This run uses the ASAP7 PDK with modified .lib files. The gates' delay, capacitance and power values were changed, so the results differ from those of the original ASAP7. The other PDK files (.lef, .gds, wire RC) are unchanged.

### config.mk
export PLATFORM = asap7
export DESIGN_NAME = led_pattern_sequencer_flat
export DESIGN_NICKNAME = d
export VERILOG_FILES = /design/src/rtl/led_pattern_sequencer_pkg.sv /design/src/rtl/led_pattern_sequencer_if.sv /design/src/rtl/led_pattern_sequencer_btn_debounce.sv /design/src/rtl/led_pattern_sequencer.sv /design/src/flat_wrapper.sv
export SDC_FILE = /design/constraint.sdc
export NUM_CORES = 1
export LEC_CHECK = 0
export ABC_AREA = 1
export BUFFER_PORTS_ARGS = -buffer_cell BUFx2_ASAP7_75t_R
export CELL_PAD_IN_SITES_DETAIL_PLACEMENT = 1
export CELL_PAD_IN_SITES_GLOBAL_PLACEMENT = 1
export CORE_MARGIN = 1
export CORE_UTILIZATION = 54
export CORNER = WC
export CTS_CLUSTER_DIAMETER = 20
export DETAILED_ROUTE_END_ITERATION = 8
export PLACE_DENSITY = 0.95
export SYNTH_ARGS = -nofsm -noshare
export SYNTH_HDL_FRONTEND = slang
export SYNTH_SLANG_ARGS = --single-unit
export WC_NLDM_LIB_FILES = /design/modified/asap7sc7p5t_AO_RVT_SS_nldm_211120.lib /design/modified/asap7sc7p5t_INVBUF_RVT_SS_nldm_220122.lib /design/modified/asap7sc7p5t_OA_RVT_SS_nldm_211120.lib /design/modified/asap7sc7p5t_SIMPLE_RVT_SS_nldm_211120.lib /design/modified/asap7sc7p5t_SEQ_RVT_SS_nldm_220123.lib
### constraint.sdc
# times in ps, capacitances in fF
create_clock -name clk -period 2610 [get_ports clk]
set_input_delay 391.5 -clock clk [delete_from_list [all_inputs] [get_ports clk]]
set_output_delay 391.5 -clock clk [all_outputs]
set_load 1 [all_outputs]
### src/rtl/led_pattern_sequencer_pkg.sv
// led_seq_pkg: mode encoding and pattern helpers shared by the LED sequencer.
// Optional build macro used elsewhere in this block: LED_PWM_EN.
package led_seq_pkg;

    typedef enum logic [1:0] {
        MODE_GRAY = 2'd0,
        MODE_BIN  = 2'd1,
        MODE_SCAN = 2'd2,
        MODE_FILL = 2'd3
    } mode_t;

    localparam int GRAY_MAX_W = 32;

    // Gray code of the low 'bits' bits of b; callers zero-extend into the
    // wide argument and size-cast the result back to their own width.
    function automatic logic [GRAY_MAX_W-1:0] bin2gray(input logic [GRAY_MAX_W-1:0] b,
                                                       input int bits);
        logic [GRAY_MAX_W-1:0] keep;
        keep = (GRAY_MAX_W'(1) << bits) - GRAY_MAX_W'(1);
        return (b ^ (b >> 1)) & keep;
    endfunction

endpackage

### src/rtl/led_pattern_sequencer_if.sv
// led_seq_if: pin-side bundle of the LED sequencer.
// LED_PWM_EN adds the 4-bit brightness input.
interface led_seq_if #(parameter int BITS = 8) ();
    logic            btn;
    logic            hold;
    logic [BITS-1:0] led;
    logic [1:0]      mode;
    logic            tick;
`ifdef LED_PWM_EN
    logic [3:0]      bright;

    modport master (output btn, hold, bright, input led, mode, tick);
    modport slave  (input btn, hold, bright, output led, mode, tick);
`else
    modport master (output btn, hold, input led, mode, tick);
    modport slave  (input btn, hold, output led, mode, tick);
`endif
endinterface

### src/rtl/led_pattern_sequencer_btn_debounce.sv
// btn_debounce: 2-FF synchroniser, stability counter and press pulse.
// press is a one-cycle pulse in the cycle the debounced level turns 1.
module btn_debounce #(
    parameter int DEBOUNCE_LOG2 = 16
) (
    input  logic clk,
    input  logic rst,
    input  logic btn,
    output logic press
);

    logic                     sync1;
    logic                     synced;
    logic                     stable;
    logic [DEBOUNCE_LOG2-1:0] cnt;

    // Bring the raw button into the clk domain.
    always_ff @(posedge clk or posedge rst) begin
        if (rst) begin
            sync1  <= 1'b0;
            synced <= 1'b0;
        end else begin
            sync1  <= btn;
            synced <= sync1;
        end
    end

    // Accept a new level only after it has differed for 2^DEBOUNCE_LOG2 cycles.
    always_ff @(posedge clk or posedge rst) begin
        if (rst) begin
            cnt    <= '0;
            stable <= 1'b0;
            press  <= 1'b0;
        end else begin
            press <= 1'b0;
            if (synced == stable) begin
                cnt <= '0;
            end else if (cnt == '1) begin
                stable <= synced;
                cnt    <= '0;
                press  <= synced;
            end else begin
                cnt <= cnt + DEBOUNCE_LOG2'(1);
            end
        end
    end

endmodule

### src/rtl/led_pattern_sequencer.sv
// led_pattern_sequencer: four-mode LED pattern engine (gray, binary, scan, fill)
// paced by a prescaler tick and advanced by a debounced button.
// Build macro LED_PWM_EN adds bus.bright and a 16-step PWM dimmer on led.
module led_pattern_sequencer
    import led_seq_pkg::*;
#(
    parameter int BITS          = 8,
    parameter int LOG2DELAY     = 22,
    parameter int DEBOUNCE_LOG2 = 16
) (
    input logic      clk,
    input logic      rst,
    led_seq_if.slave bus
);

    localparam int PW = $clog2(BITS);
    localparam int FW = $clog2(BITS + 1);
    localparam logic [PW-1:0]   POS_MAX = PW'(BITS - 1);
    localparam logic [FW-1:0]   F_MAX   = FW'(BITS);
    localparam logic [BITS-1:0] ONE     = BITS'(1);

    mode_t                mode_q, mode_n;
    logic [BITS-1:0]      cnt_q, cnt_n;
    logic [PW-1:0]        pos_q, pos_n;
    logic                 dir_up_q, dir_up_n;
    logic [FW-1:0]        f_q, f_n;
    logic [LOG2DELAY-1:0] pre_q, pre_n;
    logic [BITS-1:0]      pat;
    logic [BITS-1:0]      led_q;
    logic                 press;
    logic                 wrap;
    logic                 lit;

    btn_debounce #(.DEBOUNCE_LOG2(DEBOUNCE_LOG2)) u_btn (
        .clk   (clk),
        .rst   (rst),
        .btn   (bus.btn),
        .press (press)
    );

    // A press in the wrap cycle swallows the tick; the mode change wins.
    assign wrap     = (pre_q == '1) && !bus.hold;
    assign bus.tick = wrap && !press;
    assign bus.mode = mode_q;
    assign bus.led  = led_q;

    // State register for mode and per-mode step state.
    always_ff @(posedge clk or posedge rst) begin
        if (rst) begin
            mode_q   <= MODE_GRAY;
            cnt_q    <= '0;
            pos_q    <= '0;
            dir_up_q <= 1'b1;
            f_q      <= '0;
            pre_q    <= '0;
        end else begin
            mode_q   <= mode_n;
            cnt_q    <= cnt_n;
            pos_q    <= pos_n;
            dir_up_q <= dir_up_n;
            f_q      <= f_n;
            pre_q    <= pre_n;
        end
    end

    // Next state: press restarts the new mode at step 0, otherwise a tick
    // steps only the active mode's state.
    always_comb begin
        mode_n   = mode_q;
        cnt_n    = cnt_q;
        pos_n    = pos_q;
        dir_up_n = dir_up_q;
        f_n      = f_q;
        pre_n    = bus.hold ? pre_q : pre_q + LOG2DELAY'(1);
        if (press) begin
            case (mode_q)
                MODE_GRAY: mode_n = MODE_BIN;
                MODE_BIN:  mode_n = MODE_SCAN;
                MODE_SCAN: mode_n = MODE_FILL;
                default:   mode_n = MODE_GRAY;
            endcase
            cnt_n    = '0;
            pos_n    = '0;
            dir_up_n = 1'b1;
            f_n      = '0;
            pre_n    = '0;
        end else if (wrap) begin
            case (mode_q)
                MODE_GRAY, MODE_BIN: cnt_n = cnt_q + BITS'(1);
                MODE_SCAN: begin
                    if (dir_up_q) begin
                        if (pos_q == POS_MAX) begin
                            dir_up_n = 1'b0;
                            pos_n    = POS_MAX - PW'(1);
                        end else begin
                            pos_n = pos_q + PW'(1);
                        end
                    end else begin
                        if (pos_q == '0) begin
                            dir_up_n = 1'b1;
                            pos_n    = PW'(1);
                        end else begin
                            pos_n = pos_q - PW'(1);
                        end
                    end
                end
                default: f_n = (f_q == F_MAX) ? '0 : f_q + FW'(1);
            endcase
        end
    end

    // Pattern of the state being loaded, so led shows it right after the edge.
    always_comb begin
        pat = '0;
        case (mode_n)
            MODE_GRAY: pat = BITS'(bin2gray(GRAY_MAX_W'(cnt_n), BITS));
            MODE_BIN:  pat = cnt_n;
            MODE_SCAN: pat[pos_n] = 1'b1;
            default:   pat = (ONE << f_n) - ONE;
        endcase
    end

`ifdef LED_PWM_EN
    logic [3:0] pwm_q;

    // Free-running 16-step PWM phase for dimming.
    always_ff @(posedge clk or posedge rst) begin
        if (rst) pwm_q <= 4'd0;
        else     pwm_q <= pwm_q + 4'd1;
    end

    assign lit = (pwm_q < bus.bright);
`else
    assign lit = 1'b1;
`endif

    // Registered LED drive.
    always_ff @(posedge clk or posedge rst) begin
        if (rst) led_q <= '0;
        else     led_q <= pat & {BITS{lit}};
    end

endmodule

### src/flat_wrapper.sv
// flat-port wrapper written by rule: the top's interface ports become plain ports
module led_pattern_sequencer_flat import led_seq_pkg::*;
#(
    parameter int BITS          = 8,
    parameter int LOG2DELAY     = 22,
    parameter int DEBOUNCE_LOG2 = 16
)
  (clk, rst, bus_btn, bus_hold, bus_led, bus_mode, bus_tick);
  led_seq_if #(.BITS(BITS)) bus_i ();
  input logic clk;
  input logic rst;
  input wire logic [$bits(bus_i.btn)-1:0] bus_btn;
  input wire logic [$bits(bus_i.hold)-1:0] bus_hold;
  output wire logic [$bits(bus_i.led)-1:0] bus_led;
  output wire logic [$bits(bus_i.mode)-1:0] bus_mode;
  output wire logic [$bits(bus_i.tick)-1:0] bus_tick;
  assign bus_i.btn = bus_btn;
  assign bus_i.hold = bus_hold;
  assign bus_led = bus_i.led;
  assign bus_mode = bus_i.mode;
  assign bus_tick = bus_i.tick;
  led_pattern_sequencer #(.BITS(BITS), .LOG2DELAY(LOG2DELAY), .DEBOUNCE_LOG2(DEBOUNCE_LOG2)) u_core (.clk(clk), .rst(rst), .bus(bus_i));
endmodule
### asap7_excerpts/config.mk
# Some lines of asap7/config.mk
# The design's config.mk overrides what is set with ?=.
export DONT_USE_CELLS          = *x1p*_ASAP7* *xp*_ASAP7*
export DONT_USE_CELLS          += SDF* ICG*
export MIN_ROUTING_LAYER       ?= M2
export MIN_CLK_ROUTING_LAYER   ?= M4
export MAX_ROUTING_LAYER       ?= M7
### asap7_excerpts/tech.lef
# Some lines of asap7/lef/asap7_tech_1x_201209.lef
LAYER M1
  TYPE ROUTING ;
  DIRECTION VERTICAL ;
  PITCH 0.036 ;
  WIDTH 0.018 ;
END M1
LAYER M2
  TYPE ROUTING ;
  DIRECTION HORIZONTAL ;
  WIDTH 0.018 ;
  PITCH 0.045 0.036 ;
END M2
LAYER M3
  TYPE ROUTING ;
  DIRECTION VERTICAL ;
  PITCH 0.036 ;
  WIDTH 0.018 ;
END M3
LAYER M4
  TYPE ROUTING ;
  DIRECTION HORIZONTAL ;
  PITCH 0.048 ;
  WIDTH 0.024 ;
END M4
LAYER M5
  TYPE ROUTING ;
  DIRECTION VERTICAL ;
  PITCH 0.048 ;
  WIDTH 0.024 ;
END M5
LAYER M6
  TYPE ROUTING ;
  DIRECTION HORIZONTAL ;
  PITCH 0.064 ;
  WIDTH 0.032 ;
END M6
LAYER M7
  TYPE ROUTING ;
  DIRECTION VERTICAL ;
  PITCH 0.064 ;
  WIDTH 0.032 ;
  TYPE ROUTING ;
  DIRECTION VERTICAL ;
END M7
# Some lines of asap7/lef/asap7sc7p5t_28_R_1x_220121a.lef
SITE asap7sc7p5t
  CLASS CORE ;
  SIZE 0.054 BY 0.270 ;
END asap7sc7p5t
### asap7_excerpts/setRC.tcl
# Some lines of asap7/setRC.tcl
# kohm/um and fF/um, for estimates until the routed wires are extracted.
set_layer_rc -layer M2 -resistance 4.62311E-02 -capacitance 1.84542E-01
set_layer_rc -layer M3 -resistance 3.63251E-02 -capacitance 1.53955E-01
set_layer_rc -layer M4 -resistance 2.03083E-02 -capacitance 1.89434E-01
set_layer_rc -layer M5 -resistance 1.93005E-02 -capacitance 1.71593E-01
set_layer_rc -layer M6 -resistance 1.18619E-02 -capacitance 1.76146E-01
set_layer_rc -layer M7 -resistance 1.25311E-02 -capacitance 1.47030E-01
set_wire_rc -signal -resistance 3.23151E-02 -capacitance 1.73323E-01
set_wire_rc -clock -resistance 5.13971E-02 -capacitance 1.44549E-01
### asap7_excerpts/modified/cells.lib
/* Modified .lib (not the original ASAP7 values) */
/* Excerpt of the modified library that the flow read. It holds, for a selection of cell families,
   the type with the most instances after synthesis of run 1. It also covers part of the worst setup
   path after synthesis of run 1. Delay tables are given for some arcs of that path, cut to the rows
   and columns near its slews and loads. The other tables are samples, cut to their first index
   points. Units and nominal conditions, the same in each file, are given once. Everything else is
   left out. */
/* /design/modified/asap7sc7p5t_AO_RVT_SS_nldm_211120.lib (modified) */
library (asap7sc7p5t_AO_RVT_SS_nldm_211120) {
  delay_model : table_lookup;
  capacitive_load_unit (1,ff);
  leakage_power_unit : "1pW";
  time_unit : "1ps";
  voltage_unit : "1V";
  input_threshold_pct_fall : 50;
  input_threshold_pct_rise : 50;
  nom_voltage : 0.63;
  output_threshold_pct_fall : 50;
  output_threshold_pct_rise : 50;
  slew_lower_threshold_pct_fall : 10;
  slew_lower_threshold_pct_rise : 10;
  slew_upper_threshold_pct_fall : 90;
  slew_upper_threshold_pct_rise : 90;
  lu_table_template (delay_template_7x7_x1) {
    variable_1 : input_net_transition;
    variable_2 : total_output_net_capacitance;
  }
  cell (AO21x1_ASAP7_75t_R) {
    area : 0.08748;
    leakage_power () {
      value : 3047.54;
    }
    pin (Y) {
      direction : output;
      function : "(A1 * A2) + (B)";
      max_capacitance : 46.08;
      timing () {
        related_pin : "A1";
        timing_sense : positive_unate;
        timing_type : combinational;
        cell_rise (delay_template_7x7_x1) {
          index_1 ("5, 10, 20");
          index_2 ("0.72, 1.44");
          values ( \
            "29.4365, 35.7004", \
            "30.9428, 37.2104", \
            "33.8563, 40.083" \
          );
        }
      }
    }
    pin (A1) {
      direction : input;
      capacitance : 0.42704;
      rise_capacitance : 0.42704;
      fall_capacitance : 0.42086;
    }
    pin (A2) {
      direction : input;
      capacitance : 0.438449;
      rise_capacitance : 0.438252;
      fall_capacitance : 0.438449;
    }
    pin (B) {
      direction : input;
      capacitance : 0.439187;
      rise_capacitance : 0.436033;
      fall_capacitance : 0.439187;
    }
  }
}
/* /design/modified/asap7sc7p5t_INVBUF_RVT_SS_nldm_220122.lib (modified) */
library (asap7sc7p5t_INVBUF_RVT_SS_nldm_211120) {
  lu_table_template (delay_template_7x7_x1) {
    variable_1 : input_net_transition;
    variable_2 : total_output_net_capacitance;
  }
  power_lut_template (power_template_7x7_x1) {
    variable_1 : input_transition_time;
    variable_2 : total_output_net_capacitance;
  }
  cell (BUFx2_ASAP7_75t_R) {
    area : 0.0729;
    leakage_power () {
      value : 2093.35;
    }
    pin (Y) {
      direction : output;
      function : "A";
      max_capacitance : 92.16;
    }
    pin (A) {
      direction : input;
      capacitance : 0.4052;
      rise_capacitance : 0.4052;
      fall_capacitance : 0.4051;
    }
  }
  cell (BUFx6f_ASAP7_75t_R) {
    area : 0.1458;
    pin (Y) {
      direction : output;
      function : "A";
      max_capacitance : 184.32;
      timing () {
        related_pin : "A";
        timing_sense : positive_unate;
        timing_type : combinational;
        cell_rise (delay_template_7x7_x1) {
          index_1 ("40, 80");
          index_2 ("2.88, 5.76");
          values ( \
            "35.6204, 39.6886", \
            "45.7399, 50.0201" \
          );
        }
      }
    }
    pin (A) {
      direction : input;
      capacitance : 0.895392;
      rise_capacitance : 0.895392;
      fall_capacitance : 0.894416;
    }
  }
  cell (INVx1_ASAP7_75t_R) {
    area : 0.04374;
    leakage_power () {
      value : 1456.75;
    }
    pin (Y) {
      direction : output;
      function : "!A";
      max_capacitance : 46.08;
      internal_power () {
        related_pin : "A";
        rise_power (power_template_7x7_x1) {
          index_1 ("5, 10, 20");
          index_2 ("0.72, 1.44");
          values ( \
            "0.11026, 0.111962", \
            "0.107108, 0.109534", \
            "0.103497, 0.105174" \
          );
        }
      }
    }
    pin (A) {
      direction : input;
      capacitance : 0.463013;
      rise_capacitance : 0.463013;
      fall_capacitance : 0.46249;
    }
  }
  cell (INVx4_ASAP7_75t_R) {
    area : 0.08748;
    pin (Y) {
      direction : output;
      function : "!A";
      max_capacitance : 184.32;
      timing () {
        related_pin : "A";
        timing_sense : negative_unate;
        timing_type : combinational;
        cell_rise (delay_template_7x7_x1) {
          index_1 ("5, 10");
          index_2 ("5.76, 11.52");
          values ( \
            "24.5065, 40.5716", \
            "27.5, 43.7189" \
          );
        }
      }
    }
    pin (A) {
      direction : input;
      capacitance : 1.73675;
      rise_capacitance : 1.73675;
      fall_capacitance : 1.73522;
    }
  }
}
/* /design/modified/asap7sc7p5t_OA_RVT_SS_nldm_211120.lib (modified) */
library (asap7sc7p5t_OA_RVT_SS_nldm_211120) {
  lu_table_template (delay_template_7x7_x1) {
    variable_1 : input_net_transition;
    variable_2 : total_output_net_capacitance;
  }
  cell (OAI21x1_ASAP7_75t_R) {
    area : 0.11664;
    leakage_power () {
      value : 4047.53;
    }
    pin (Y) {
      direction : output;
      function : "(!A1 * !A2) + (!B)";
      max_capacitance : 46.08;
      timing () {
        related_pin : "A1";
        timing_sense : negative_unate;
        timing_type : combinational;
        cell_rise (delay_template_7x7_x1) {
          index_1 ("5, 10, 20");
          index_2 ("0.72, 1.44, 2.88");
          values ( \
            "20.5525, 26.9121, 39.4361", \
            "22.4711, 28.8006, 41.4146", \
            "26.5858, 32.9312, 45.5683" \
          );
        }
      }
    }
    pin (A1) {
      direction : input;
      capacitance : 0.781462;
      rise_capacitance : 0.781462;
      fall_capacitance : 0.774045;
    }
    pin (A2) {
      direction : input;
      capacitance : 0.664519;
      rise_capacitance : 0.664519;
      fall_capacitance : 0.663099;
    }
    pin (B) {
      direction : input;
      capacitance : 0.887346;
      rise_capacitance : 0.886646;
      fall_capacitance : 0.887346;
    }
  }
}
/* /design/modified/asap7sc7p5t_SIMPLE_RVT_SS_nldm_211120.lib (modified) */
library (asap7sc7p5t_SIMPLE_RVT_SS_nldm_211120) {
  lu_table_template (delay_template_7x7_x1) {
    variable_1 : input_net_transition;
    variable_2 : total_output_net_capacitance;
  }
  power_lut_template (power_template_7x7_x1) {
    variable_1 : input_transition_time;
    variable_2 : total_output_net_capacitance;
  }
  cell (AND3x1_ASAP7_75t_R) {
    area : 0.08748;
    leakage_power () {
      value : 1537.96;
    }
    pin (Y) {
      direction : output;
      function : "(A * B * C)";
      max_capacitance : 46.08;
      timing () {
        related_pin : "C";
        timing_sense : positive_unate;
        timing_type : combinational;
        cell_rise (delay_template_7x7_x1) {
          index_1 ("20, 40, 80");
          index_2 ("0.72, 1.44");
          values ( \
            "49.8197, 57.6269", \
            "54.841, 62.6785", \
            "62.9638, 71.0209" \
          );
        }
      }
      internal_power () {
        related_pin : "C";
        rise_power (power_template_7x7_x1) {
          index_1 ("5, 10, 20");
          index_2 ("0.72, 1.44, 2.88");
          values ( \
            "0.0702708, 0.0728821, 0.0755671", \
            "0.0685938, 0.071147, 0.0738293", \
            "0.0662577, 0.0686494, 0.0712741" \
          );
        }
      }
    }
    pin (A) {
      direction : input;
      capacitance : 0.548668;
      rise_capacitance : 0.547046;
      fall_capacitance : 0.548668;
    }
    pin (B) {
      direction : input;
      capacitance : 0.511133;
      rise_capacitance : 0.511133;
      fall_capacitance : 0.501984;
    }
    pin (C) {
      direction : input;
      capacitance : 0.510343;
      rise_capacitance : 0.510343;
      fall_capacitance : 0.499426;
    }
  }
  cell (NAND2x1_ASAP7_75t_R) {
    area : 0.08748;
    leakage_power () {
      value : 1907.21;
    }
    pin (Y) {
      direction : output;
      function : "(!A) + (!B)";
      max_capacitance : 46.08;
    }
    pin (A) {
      direction : input;
      capacitance : 0.980393;
      rise_capacitance : 0.980393;
      fall_capacitance : 0.945965;
    }
    pin (B) {
      direction : input;
      capacitance : 0.979911;
      rise_capacitance : 0.979813;
      fall_capacitance : 0.979911;
    }
  }
  cell (NAND2x2_ASAP7_75t_R) {
    area : 0.1458;
    pin (Y) {
      direction : output;
      function : "(!A) + (!B)";
      max_capacitance : 92.16;
      timing () {
        related_pin : "A";
        timing_sense : negative_unate;
        timing_type : combinational;
        cell_fall (delay_template_7x7_x1) {
          index_1 ("40, 80");
          index_2 ("1.44, 2.88, 5.76");
          values ( \
            "31.6535, 38.9744, 51.7085", \
            "40.2152, 49.7709, 65.5498" \
          );
        }
      }
    }
    pin (A) {
      direction : input;
      capacitance : 1.89869;
      rise_capacitance : 1.89869;
      fall_capacitance : 1.83415;
    }
    pin (B) {
      direction : input;
      capacitance : 2.02561;
      rise_capacitance : 2.02561;
      fall_capacitance : 2.02316;
    }
  }
  cell (NOR2x1_ASAP7_75t_R) {
    area : 0.08748;
    leakage_power () {
      value : 1690.66;
    }
    pin (Y) {
      direction : output;
      function : "(!A * !B)";
      max_capacitance : 46.08;
    }
    pin (A) {
      direction : input;
      capacitance : 0.667546;
      rise_capacitance : 0.648295;
      fall_capacitance : 0.667546;
    }
    pin (B) {
      direction : input;
      capacitance : 0.678514;
      rise_capacitance : 0.678514;
      fall_capacitance : 0.677291;
    }
  }
  cell (NOR2x2_ASAP7_75t_R) {
    area : 0.1458;
    pin (Y) {
      direction : output;
      function : "(!A * !B)";
      max_capacitance : 92.16;
      timing () {
        related_pin : "A";
        timing_sense : negative_unate;
        timing_type : combinational;
        cell_rise (delay_template_7x7_x1) {
          index_1 ("20, 40, 80");
          index_2 ("1.44, 2.88");
          values ( \
            "32.1991, 40.5813", \
            "38.8161, 48.718", \
            "46.8301, 59.423" \
          );
        }
      }
    }
    pin (A) {
      direction : input;
      capacitance : 1.28519;
      rise_capacitance : 1.24856;
      fall_capacitance : 1.28519;
    }
    pin (B) {
      direction : input;
      capacitance : 1.36833;
      rise_capacitance : 1.36833;
      fall_capacitance : 1.36654;
    }
  }
  cell (OR3x1_ASAP7_75t_R) {
    area : 0.08748;
    leakage_power () {
      value : 2343.39;
    }
    pin (Y) {
      direction : output;
      function : "(A) + (B) + (C)";
      max_capacitance : 46.08;
      timing () {
        related_pin : "A";
        timing_sense : positive_unate;
        timing_type : combinational;
        cell_rise (delay_template_7x7_x1) {
          index_1 ("5, 10, 20");
          index_2 ("0.72, 1.44, 2.88");
          values ( \
            "26.1811, 32.8137, 45.5231", \
            "28.5546, 35.2198, 47.9891", \
            "33.2879, 39.9178, 52.542" \
          );
        }
      }
    }
    pin (A) {
      direction : input;
      capacitance : 0.450327;
      rise_capacitance : 0.450327;
      fall_capacitance : 0.44972;
    }
    pin (B) {
      direction : input;
      capacitance : 0.41894;
      rise_capacitance : 0.413533;
      fall_capacitance : 0.41894;
    }
    pin (C) {
      direction : input;
      capacitance : 0.419368;
      rise_capacitance : 0.412042;
      fall_capacitance : 0.419368;
    }
  }
  cell (TIEHIx1_ASAP7_75t_R) {
    area : 0.04374;
    leakage_power () {
      value : 1.72664;
    }
    pin (H) {
      direction : output;
      function : "1";
    }
  }
  cell (XOR2x2_ASAP7_75t_R) {
    area : 0.16038;
    leakage_power () {
      value : 5431.02;
    }
    pin (Y) {
      direction : output;
      function : "(A * !B) + (!A * B)";
      max_capacitance : 92.16;
      timing () {
        related_pin : "A";
        timing_sense : positive_unate;
        timing_type : combinational;
        when : "!B";
        cell_rise (delay_template_7x7_x1) {
          index_1 ("5, 10");
          index_2 ("1.44, 2.88, 5.76");
          values ( \
            "34.6644, 41.0715, 52.111", \
            "36.1929, 42.5863, 53.618" \
          );
        }
      }
    }
    pin (A) {
      direction : input;
      capacitance : 0.872673;
      rise_capacitance : 0.807012;
      fall_capacitance : 0.872673;
    }
    pin (B) {
      direction : input;
      capacitance : 0.928191;
      rise_capacitance : 0.928191;
      fall_capacitance : 0.919947;
    }
  }
}
/* /design/modified/asap7sc7p5t_SEQ_RVT_SS_nldm_220123.lib (modified) */
library (asap7sc7p5t_SEQ_RVT_SS_nldm_220123) {
  lu_table_template (delay_template_7x7) {
    variable_1 : input_net_transition;
    variable_2 : total_output_net_capacitance;
  }
  power_lut_template (passive_power_template_7x1) {
    variable_1 : input_transition_time;
  }
  cell (DFFASRHQNx1_ASAP7_75t_R) {
    area : 0.37908;
    leakage_power () {
      value : 5606.15;
    }
    pin (QN) {
      direction : output;
      function : "IQN";
      max_capacitance : 46.08;
      timing () {
        related_pin : "CLK";
        timing_sense : non_unate;
        timing_type : rising_edge;
        cell_rise (delay_template_7x7) {
          index_1 ("5, 10");
          index_2 ("0.72, 1.44, 2.88");
          values ( \
            "127.445, 141.186, 163.971", \
            "130.558, 144.324, 167.102" \
          );
        }
      }
    }
    pin (CLK) {
      direction : input;
      capacitance : 0.390584;
      rise_capacitance : 0.390584;
      fall_capacitance : 0.390056;
      internal_power () {
        when : "(!D * !RESETN * !SETN * !QN)";
        rise_power (passive_power_template_7x1) {
          index_1 ("5, 10, 20");
          values ( \
            "0.163446, 0.162236, 0.160319" \
          );
        }
      }
    }
    pin (D) {
      direction : input;
      capacitance : 0.47503;
      rise_capacitance : 0.47503;
      fall_capacitance : 0.469524;
    }
    pin (RESETN) {
      direction : input;
      capacitance : 0.633622;
      rise_capacitance : 0.633622;
      fall_capacitance : 0.630959;
    }
    pin (SETN) {
      direction : input;
      capacitance : 0.923769;
      rise_capacitance : 0.923769;
      fall_capacitance : 0.92331;
    }
    ff (IQN,IQNN) {
      clear : "!SETN";
      clocked_on : "CLK";
      next_state : "!D";
      preset : "!RESETN";
    }
  }
}
(results with the modified .lib)
## The excerpt's cells in the synthesized netlist of run 1

Cells by type:

| cell type | number | total area (µm²) |
|---|---|---|
| INVx1 | 91 | 3.980 |
| DFFASRHQNx1 | 68 | 25.777 |
| AND3x1 | 41 | 3.587 |
| NOR2x1 | 35 | 3.062 |
| AO21x1 | 34 | 2.974 |
| OAI21x1 | 25 | 2.916 |
| BUFx2 | 20 | 1.458 |
| NAND2x1 | 14 | 1.225 |
| NOR2x2 | 10 | 1.458 |
| XOR2x2 | 8 | 1.283 |
| NAND2x2 | 4 | 0.583 |
| OR3x1 | 3 | 0.262 |
| BUFx6f | 2 | 0.292 |
| INVx4 | 1 | 0.087 |
| TIEHIx1 | 1 | 0.044 |
| types not in the excerpt (19) | 119 | 14.041 |
| all cells | 476 | 63.029 |

## Worst setup path after synthesis of run 1, arc by arc

OpenSTA, ideal clock, no wires.

- Kind: in2out
- Arrival at the input port: 391.5 ps

Arcs:

| cell type | timing arc | edge in and out | slew at the input (ps) | fanout | load (fF) | arc delay (ps) | output arrival (ps) |
|---|---|---|---|---|---|---|---|
| INVx4 | A->Y | fall->rise | 0.0 | 9 | 5.81 | 21.7 | 413.2 |
| NAND2x2 | A->Y | rise->fall | 40.3 | 1 | 1.29 | 30.9 | 444.1 |
| NOR2x2 | A->Y | fall->rise | 41.9 | 2 | 1.40 | 38.9 | 483.0 |
| BUFx6f | A->Y | rise->rise | 52.6 | 10 | 5.19 | 42.1 | 525.1 |
| AND3x1 | C->Y | rise->rise | 21.6 | 1 | 1.00 | 53.3 | 578.4 |

- Arrival time: 578.4 ps
- Required time: 2218.5 ps
- Path slack: 1640.1 ps

(results with the modified .lib)
==> results of run 1 <==
-- worst max path at each step --
stage | depth (start not counted) | endpoint | startpoint | slack [ps]
2_1_floorplan | 1 | u_core.dir_up_q | rst | 1451
3_3_place_gp | 10 | u_core.bus.led[1] | bus_hold | 1483
3_5_place_dp | 10 | u_core.bus.led[1] | bus_hold | 1466
4_1_cts | 6 | bus_tick | bus_hold | 1530
5_1_grt | 6 | bus_tick | bus_hold | 1515
6_report | 6 | bus_tick | bus_hold | 1530
-- flip-flops by register name, summed over array words and instances, names as in the netlist --
| register | count |
|---|---|
| u_core.f_q | 4 |
| u_core.bus.mode | 2 |
| u_core.pos_q | 3 |
| u_core.u_btn.stable | 1 |
| u_core.pre_q | 22 |
| u_core.u_btn.synced | 1 |
| u_core.u_btn.press | 1 |
| u_core.dir_up_q | 1 |
| u_core.cnt_q | 8 |
| u_core.u_btn.cnt | 16 |
| u_core.u_btn.sync1 | 1 |
| u_core.bus.led | 8 |
-- kinds of logic (layout without fill, tap and decap cells) --
| group | Yosys count | count (layout) | synth area share [%] |
|---|---|---|---|
| and+or+nand+nor | 145 | 145 | 22.2 |
| other | 1 | 68 | 0.0694 |
| AOI/OAI and AO/OA | 131 | 131 | 24.5 |
| DFF | 68 | 68 | 40.9 |
| xor gates and xnor gates | 9 | 9 | 2.29 |
| buffers and inverters | 122 | 131 | 10.0 |
-- synth_stat cells --
master,n,area share [%]
TIEHIx1_ASAP7_75t_R,1,0.069
NOR3x1_ASAP7_75t_R,1,0.25
AND2x4_ASAP7_75t_R,2,0.46
OR3x1_ASAP7_75t_R,3,0.42
AND4x2_ASAP7_75t_R,1,0.19
INVx3_ASAP7_75t_R,1,0.12
BUFx3_ASAP7_75t_R,1,0.14
AND3x2_ASAP7_75t_R,1,0.16
NOR2x2_ASAP7_75t_R,10,2.3
OA211x2_ASAP7_75t_R,4,0.74
AND2x2_ASAP7_75t_R,25,3.5
AO22x1_ASAP7_75t_R,2,0.42
NAND2x2_ASAP7_75t_R,4,0.93
AOI22x1_ASAP7_75t_R,1,0.23
AND3x1_ASAP7_75t_R,41,5.7
BUFx6f_ASAP7_75t_R,2,0.46
DFFASRHQNx1_ASAP7_75t_R,68,41
NOR2x1_ASAP7_75t_R,35,4.9
NAND3x1_ASAP7_75t_R,2,0.51
AOI211x1_ASAP7_75t_R,15,4.2
XNOR2x2_ASAP7_75t_R,1,0.25
XOR2x2_ASAP7_75t_R,8,2.0
INVx2_ASAP7_75t_R,6,0.56
AOI21x1_ASAP7_75t_R,25,4.6
AO21x1_ASAP7_75t_R,34,4.7
BUFx2_ASAP7_75t_R,20,2.3
INVx4_ASAP7_75t_R,1,0.14
OAI21x1_ASAP7_75t_R,25,4.6
OA21x2_ASAP7_75t_R,19,3.1
AND4x1_ASAP7_75t_R,6,0.97
INVx1_ASAP7_75t_R,91,6.3
OAI22x1_ASAP7_75t_R,2,0.46
AO31x2_ASAP7_75t_R,4,1.5
NAND2x1_ASAP7_75t_R,14,1.9
-- placed cells by master (no fill, tap or decap), drive strengths merged, types with 3 or more instances in the layout --
cell type / instances
AND3: 42
AND2: 27
INV: 103
OR3: 3
NOR2: 45
AO21: 34
BUF: 28
OA21: 19
OAI21: 25
TIEHI: 68
AOI21: 25
AOI211: 15
DFFASRHQN: 68
AND4: 7
OA211: 4
NAND2: 18
AO31: 4
XOR2: 8
-- stage by stage --
stage / area (um2) / hold slack, ps / total power (W)
after floorplan: 66.0 / 121 / 0.0000226
after global placement: 67.7 / 122 / 0.0000224
after detailed placement: 67.7 / 124 / 0.0000227
after CTS: 69.9 / 124 / 0.0000461
after global routing: 69.9 / 128 / 0.0000476
final: 69.9 / 124 / 0.0000458
-- where the power goes --
group / switching, W / internal (W) / leakage (nW)
clock network: 0.00000824 / 0.0000151 / 51.5
registers: 0.00000135 / 0.0000142 / 208
logic: 0.00000315 / 0.00000257 / 969
total: 0.0000127 / 0.0000319 / 1230
-- critical path, cell delays in order --
cell and delay (ps):
BUFx2_ASAP7_75t_R 34, INVx4_ASAP7_75t_R 41, NAND2x2_ASAP7_75t_R 50, NOR2x2_ASAP7_75t_R 75, AND3x1_ASAP7_75t_R 61, BUFx2_ASAP7_75t_R 35
-- final cells by class --
| class | count | area (um2) | area share [%] |
|---|---|---|---|
| multi-input cells | 285 | 30.9 | 44.2 |
| flip-flops and latches | 68 | 25.8 | 36.9 |
| inverters | 99 | 4.58 | 6.55 |
| tie cells | 68 | 2.97 | 4.25 |
| well taps | 78 | 2.27 | 3.25 |
| clock buffers | 12 | 1.91 | 2.73 |
| repair buffers | 16 | 1.20 | 1.71 |
| clock inverters | 4 | 0.335 | 0.480 |
-- layer usage --
layer / track usage, % / vias up
M2: 18.6 / 2418
M4: 1.75 / 26
M1: - / 1603
M7: 0 / -
M5: 2.93 / 0
M6: 0 / 0
M3: 21.8 / 140
==> impl_metrics.py, run 1 <==
metrics = {
    "synthesis": {
        "synth_cell_types": 34,
        "mean_area_per_synthesized_cell_um2": 0.132,
        "post_synth_inst_count": 476,
        "mappedNetlistArea_um2": 63.0,
        "share_of_the_yosys_chip_area_belonging_to_registers_pct": 40.9,
        "ys_ff_latch": 68,
        "yosys_warnings": 1,
    },
    "worst_hold_path": {
        "hp_class": "flip-flop to flip-flop",
        "worstHoldStart": "u_core.u_btn.sync1",
        "endpoint_of_the_worst_hold_timing_path": "u_core.u_btn.synced",
        "whs_path_depth": 1,
    },
    "die": {
        "floorplan.rows": 39,
        "placeableCoreArea_um2": 113,
        "top_level_ports": 15,
        "initial_utilization_pct": 55.7,
        "design.die.area_um2": 164,
        "chipWidth_um": 12.8,
        "die_height_um": 12.8,
    },
    "clocking": {
        "clock_tree_from_tritoncts": "built",
        "post_cts.resized_instances": 0,
        "cts-buffers-inserted": 9,
        "cts-hold-fix-buffers": 0,
        "clock_latency_at_the_later_pin_of_the_worst_skew_pair_ps": 98,
        "cts_root_buf": "BUFx4_ASAP7_75t_R",
        "count_of_buffers_added_by_post_cts_timing_repair_for_setup": 0,
        "number_of_sinks_on_the_clock_net": 68,
        "clk_pin_slew_ps": 35,
        "htree_num_levels": 3,
        "cts_buffer_depth": 2,
    },
    "sta": {
        "tightestPinTransition_ps": 244,
        "grt_setup_unrepaired": "false",
        "totalNegativeSetupSlack_ps": 0,
        "max_clock_freq_ghz": 0.926,
        "clock_skew_ps": 7.53,
        "relSlewSlack_pct": 23.6,
        "finalHoldViolations": 0,
        "post_route_clock_period_utilization_pct": 41.4,
        "final_critical_path_setup_slack_ps": 1530,
        "min_period_ps": 1080,
        "maxSlewViolCount": 0,
        "setup_viol": 0,
    },
    "detailed_routing": {
        "drt_pre_antenna_iters": 3,
        "viasPerCell": 6.65,
        "num_vias": 4187,
        "route.m3.wl_um": 674,
        "topRoutingLayerUsed": "M5",
        "wl_m2_um": 420,
        "number_of_drc_violations_after_detailed_routing": 0,
        "routedWlPerCell_um": 1.87,
        "m4_wirelength_um": 54,
        "detailedRoute.firstIterationViolations": 96,
        "total_wire_length_um": 1180,
        "antenna_violating_nets_post_route": 0,
    },
    "finish": {
        "area_growth_syn_to_layout_pct": 10.9,
        "n_antenna_cell": 0,
        "final.fill_count": 853,
        "final_util_pct": 61.8,
        "final-instance-count-excl-fill": 630,
        "final_net_count": 551,
        "final_layout_size_suffix_gt1_share_pct": 21.9,
    },
    "placement": {
        "gp_congestion": 0.592,
        "dp_slack_ps": 1466,
        "post-place-cells": 614,
        "io_buffer_count": 14,
        "place_hpwl_um": 841,
    },
    "global_route": {
        "grt_start_max_net_pins": 50,
        "global_route.usage.total_pct": 9.34,
        "globalRouteOverflowTotal": 0,
        "grt_pass1_vias": 4200,
        "grt_first_pass_wirelength_um": 1980,
    },
    "power_and_ir_drop": {
        "total_leakage_power_nw": 1230,
        "ir_worst_vdd_v": 0.000536,
        "cell_pwr_density_mw_per_mm2": 655,
    },
    "setup_path": {
        "ff2ff_path_depth": 8,
        "critical_path_class": "input port to primary output",
        "path_max_fanout": 11,
        "cp-end-kind": "primary output",
        "critical_path_arrival_ps": 689,
        "r2r_slack_ps": 1653,
        "start_kind": "input port",
        "timing.rr.end": "u_core.bus.led[0]",
        "rr_startpoint": "u_core.pre_q[17]",
        "worstPathRequired_ps": 2219,
    },
    "outcome": {
        "outcome": "finished, final reports clean",
    },
    "run": {
        "maxCapViolCount": 0,
    },
}
Power figures use the tool's default switching activity.
==> inputs of run 2 (changes only) <==
--- a/config.mk
+++ b/config.mk
@@ -5,16 +5,16 @@
 export SDC_FILE = /design/constraint.sdc
 export NUM_CORES = 1
 export LEC_CHECK = 0
-export ABC_AREA = 1
+export ABC_AREA = 0
 export BUFFER_PORTS_ARGS = -buffer_cell BUFx2_ASAP7_75t_R
 export CELL_PAD_IN_SITES_DETAIL_PLACEMENT = 1
 export CELL_PAD_IN_SITES_GLOBAL_PLACEMENT = 1
 export CORE_MARGIN = 1
-export CORE_UTILIZATION = 54
+export CORE_UTILIZATION = 51
 export CORNER = WC
 export CTS_CLUSTER_DIAMETER = 20
 export DETAILED_ROUTE_END_ITERATION = 8
-export PLACE_DENSITY = 0.95
+export PLACE_DENSITY = 0.93
 export SYNTH_ARGS = -nofsm -noshare
 export SYNTH_HDL_FRONTEND = slang
 export SYNTH_SLANG_ARGS = --single-unit
==> constraint.sdc (replaced) <==
# times in ps, capacitances in fF
create_clock -name clk -period 1045 [get_ports clk]
set_input_delay 156.75 -clock clk [delete_from_list [all_inputs] [get_ports clk]]
set_output_delay 156.75 -clock clk [all_outputs]
set_load 1 [all_outputs]
(results with the modified .lib)
==> impl_metrics.py, run 2 <==
metrics = {
    "synthesis": {
        "async_reset_ff_share_pct": 100,
        "mean_area_per_synthesized_cell_um2": 0.146,
        "synth.top_cells.by_area": "DFFASRHQNx1_ASAP7_75t_R, AND3x1_ASAP7_75t_R, BUFx2_ASAP7_75t_R, OR4x1_ASAP7_75t_R, XOR2x2_ASAP7_75t_R",
        "yosysTopAreaCell": "DFFASRHQNx1_ASAP7_75t_R",
        "ys_ff_latch": 68,
        "post-synth-top-count-cell": "DFFASRHQNx1_ASAP7_75t_R",
        "ys_dominant_reg_cell": "DFFASRHQNx1_ASAP7_75t_R",
        "synth_commonest_cells": "DFFASRHQNx1_ASAP7_75t_R, AND3x1_ASAP7_75t_R, BUFx2_ASAP7_75t_R",
        "post_synth_inst_count": 407,
        "synth_top_cell_area_share_pct": 43.3,
        "synth_cell_types": 34,
        "mappedNetlistArea_um2": 59.5,
        "yosys_warnings": 1,
        "share_of_the_yosys_chip_area_belonging_to_registers_pct": 43.3,
    },
    "power_and_ir_drop": {
        "pwr-share-comb_pct": 15.4,
        "pwr-share-seq_pct": 42.3,
        "ir_worst_vdd_v": 0.000645,
        "cell_pwr_density_mw_per_mm2": 1370,
        "switching_share_pct": 33.6,
        "power_report.internal_total_w": 0.0000582,
        "switching_power_w": 0.0000300,
        "total_leakage_power_nw": 1070,
        "clockPowerShare_pct": 42.3,
        "power_w": 0.0000892,
    },
    "setup_path": {
        "cp-end-kind": "primary output",
        "critical_path_arrival_ps": 755,
        "path_max_fanout": 26,
        "start_kind": "flip-flop",
        "critical_path_class": "flip-flop to primary output",
        "worstPathRequired_ps": 888,
    },
    "finish": {
        "final_layout_size_suffix_gt1_share_pct": 26.8,
        "final-seq-area_um2": 25.8,
        "largestRegisters": "u_core.pre_q: 22 flops, u_core.u_btn.cnt: 16 flops",
        "regMostFlops": "u_core.pre_q",
        "final_util_pct": 57.6,
        "most-common-layout-cells": "DFFASRHQNx1_ASAP7_75t_R, TIEHIx1_ASAP7_75t_R, AND3x1_ASAP7_75t_R",
        "area_growth_syn_to_layout_pct": 9.58,
        "largest_reg_flops": 22,
        "multiInputGateArea_um2": 29.9,
        "final.fill_count": 804,
        "n_antenna_cell": 0,
        "final_net_count": 474,
    },
    "detailed_routing": {
        "routedWlPerCell_um": 1.94,
        "drt_pre_antenna_iters": 3,
        "total_wire_length_um": 1070,
        "number_of_drc_violations_after_detailed_routing": 0,
        "antenna_violating_nets_post_route": 0,
        "detailedRoute.firstIterationViolations": 139,
        "num_vias": 3940,
        "viasPerCell": 7.14,
    },
    "clocking": {
        "number_of_sinks_on_the_clock_net": 68,
        "clock_latency_at_the_later_pin_of_the_worst_skew_pair_ps": 96,
        "post_cts.resized_instances": 0,
        "clk_pin_slew_ps": 34,
        "clock_tree_from_tritoncts": "built",
        "count_of_buffers_added_by_post_cts_timing_repair_for_setup": 0,
        "cts_root_buf": "BUFx4_ASAP7_75t_R",
        "htree_num_levels": 3,
        "cts-buffers-inserted": 9,
        "cts-hold-fix-buffers": 0,
        "cts_buffer_depth": 2,
    },
    "sta": {
        "grt_setup_unrepaired": "false",
        "finalHoldViolations": 0,
        "post_route_clock_period_utilization_pct": 87.2,
        "maxSlewViolCount": 0,
        "max_clock_freq_ghz": 1.10,
        "tightestPinTransition_ps": 238,
        "final_critical_path_setup_slack_ps": 134,
        "min_period_ps": 911,
        "setup_viol": 0,
        "relSlewSlack_pct": 25.7,
        "clock_skew_ps": 5.79,
        "totalNegativeSetupSlack_ps": 0,
    },
    "global_route": {
        "grt_first_pass_wirelength_um": 1810,
        "globalRouteOverflowTotal": 0,
        "grt_pass1_vias": 3759,
        "grt_start_max_net_pins": 51,
        "global_route.usage.total_pct": 8.39,
    },
    "placement": {
        "io_buffer_count": 14,
        "dp_slack_ps": 166,
        "gp_congestion": 0.557,
        "place_hpwl_um": 794,
    },
    "die": {
        "top_level_ports": 15,
        "placeableCoreArea_um2": 113,
        "chipWidth_um": 12.8,
        "initial_utilization_pct": 52.6,
        "floorplan.rows": 39,
        "design.die.area_um2": 164,
        "die_height_um": 12.8,
    },
    "outcome": {
        "outcome": "finished, final reports clean",
    },
    "run": {
        "maxCapViolCount": 0,
    },
    "worst_hold_path": {
        "hp_class": "input port to flip-flop",
    },
}
## run 2: changes by cell type in the layout (fill, tap and decap cells not counted), moves of 13 or more
cell and change:
AOI21x1_ASAP7_75t_R -20, OR4x1_ASAP7_75t_R +22, INVx1_ASAP7_75t_R -62, OR2x2_ASAP7_75t_R +14, NOR2x1_ASAP7_75t_R -19, AOI211x1_ASAP7_75t_R -13, AO21x1_ASAP7_75t_R -26, OR3x1_ASAP7_75t_R +21
## run 2: area by class of cell
| type | instances | share of cell area [%] |
|---|---|---|
| Timing Repair Buffer | 20 | 2.46 |
| Inverter | 28 | 1.95 |
| Clock inverter | 5 | 0.626 |
| Tap cell | 78 | 3.49 |
| Sequential cell | 68 | 39.5 |
| Clock buffer | 10 | 1.52 |
| Tie cell | 68 | 4.56 |
| Multi-Input combinational cell | 275 | 45.9 |
## run 2: power by group through the flow
stage                     clock network (W)   logic, W  registers, W
after detailed placement                  0  0.0000135     0.0000386
final                             0.0000377  0.0000137     0.0000378
after floorplan                           0  0.0000120     0.0000378
after CTS                         0.0000384  0.0000137     0.0000377
after global routing              0.0000405  0.0000146     0.0000380
after global placement                    0  0.0000129     0.0000381
## run 2: worst paths after layout
kind | from | endpoint | slack, ps | depth (start not counted)
min in group asynchronous | rst | u_core.u_btn.cnt[13] | 69 | 2
max in group asynchronous | rst | u_core.pre_q[21] | 779 | 3
worst min register to register | u_core.u_btn.sync1 | u_core.u_btn.synced | 126 | 1
worst max-delay path | u_core.pre_q[4] | bus_tick | 134 | 6
worst max register to register | u_core.u_btn.cnt[0] | u_core.u_btn.press | 163 | 6
worst min-delay path | bus_btn | u_core.u_btn.sync1 | 41 | 1
## run 2: worst max-delay path, stage by stage (launching register included)
cell and delay (ps):
DFFASRHQNx1_ASAP7_75t_R 195, OR4x1_ASAP7_75t_R 115, OR4x1_ASAP7_75t_R 119, BUFx3_ASAP7_75t_R 82
NOR2x1_ASAP7_75t_R 53, AND2x2_ASAP7_75t_R 58, BUFx2_ASAP7_75t_R 31
## run 2: kinds of logic (layout without fill, tap and decap cells)
group           Yosys count  after routing  synth area share (%)
simple gates            185            185                  29.3
buf+inv                  63             63                  6.35
other cells               1             68                0.0735
flops                    68             68                  43.3
compound gates           69             69                  15.3
xor+xnor                 21             21                  5.66
## run 2: routing by layer
layer / up-vias / global-route usage (%) / routed length (um)
M7: - / 0 / 0
M2: 2268 / 18.8 / 400
M1: 1485 / - / -
M4: 20 / 1.63 / 67
M3: 167 / 17.8 / 582
M6: 0 / 0 / 0
M5: 0 / 2.66 / 20
## run 2: through the flow
| step | cell area [um2] | hold WS, ps | instances |
|---|---|---|---|
| 6_report | 65.2 | 41.1 | 552 |
| 5_1_grt | 65.2 | 30.4 | 552 |
| 3_3_place_gp | 63.8 | 127 | 537 |
| 4_1_cts | 65.2 | 37.1 | 552 |
| 3_5_place_dp | 63.8 | 127 | 537 |
| 2_1_floorplan | 62.4 | 121 | 474 |
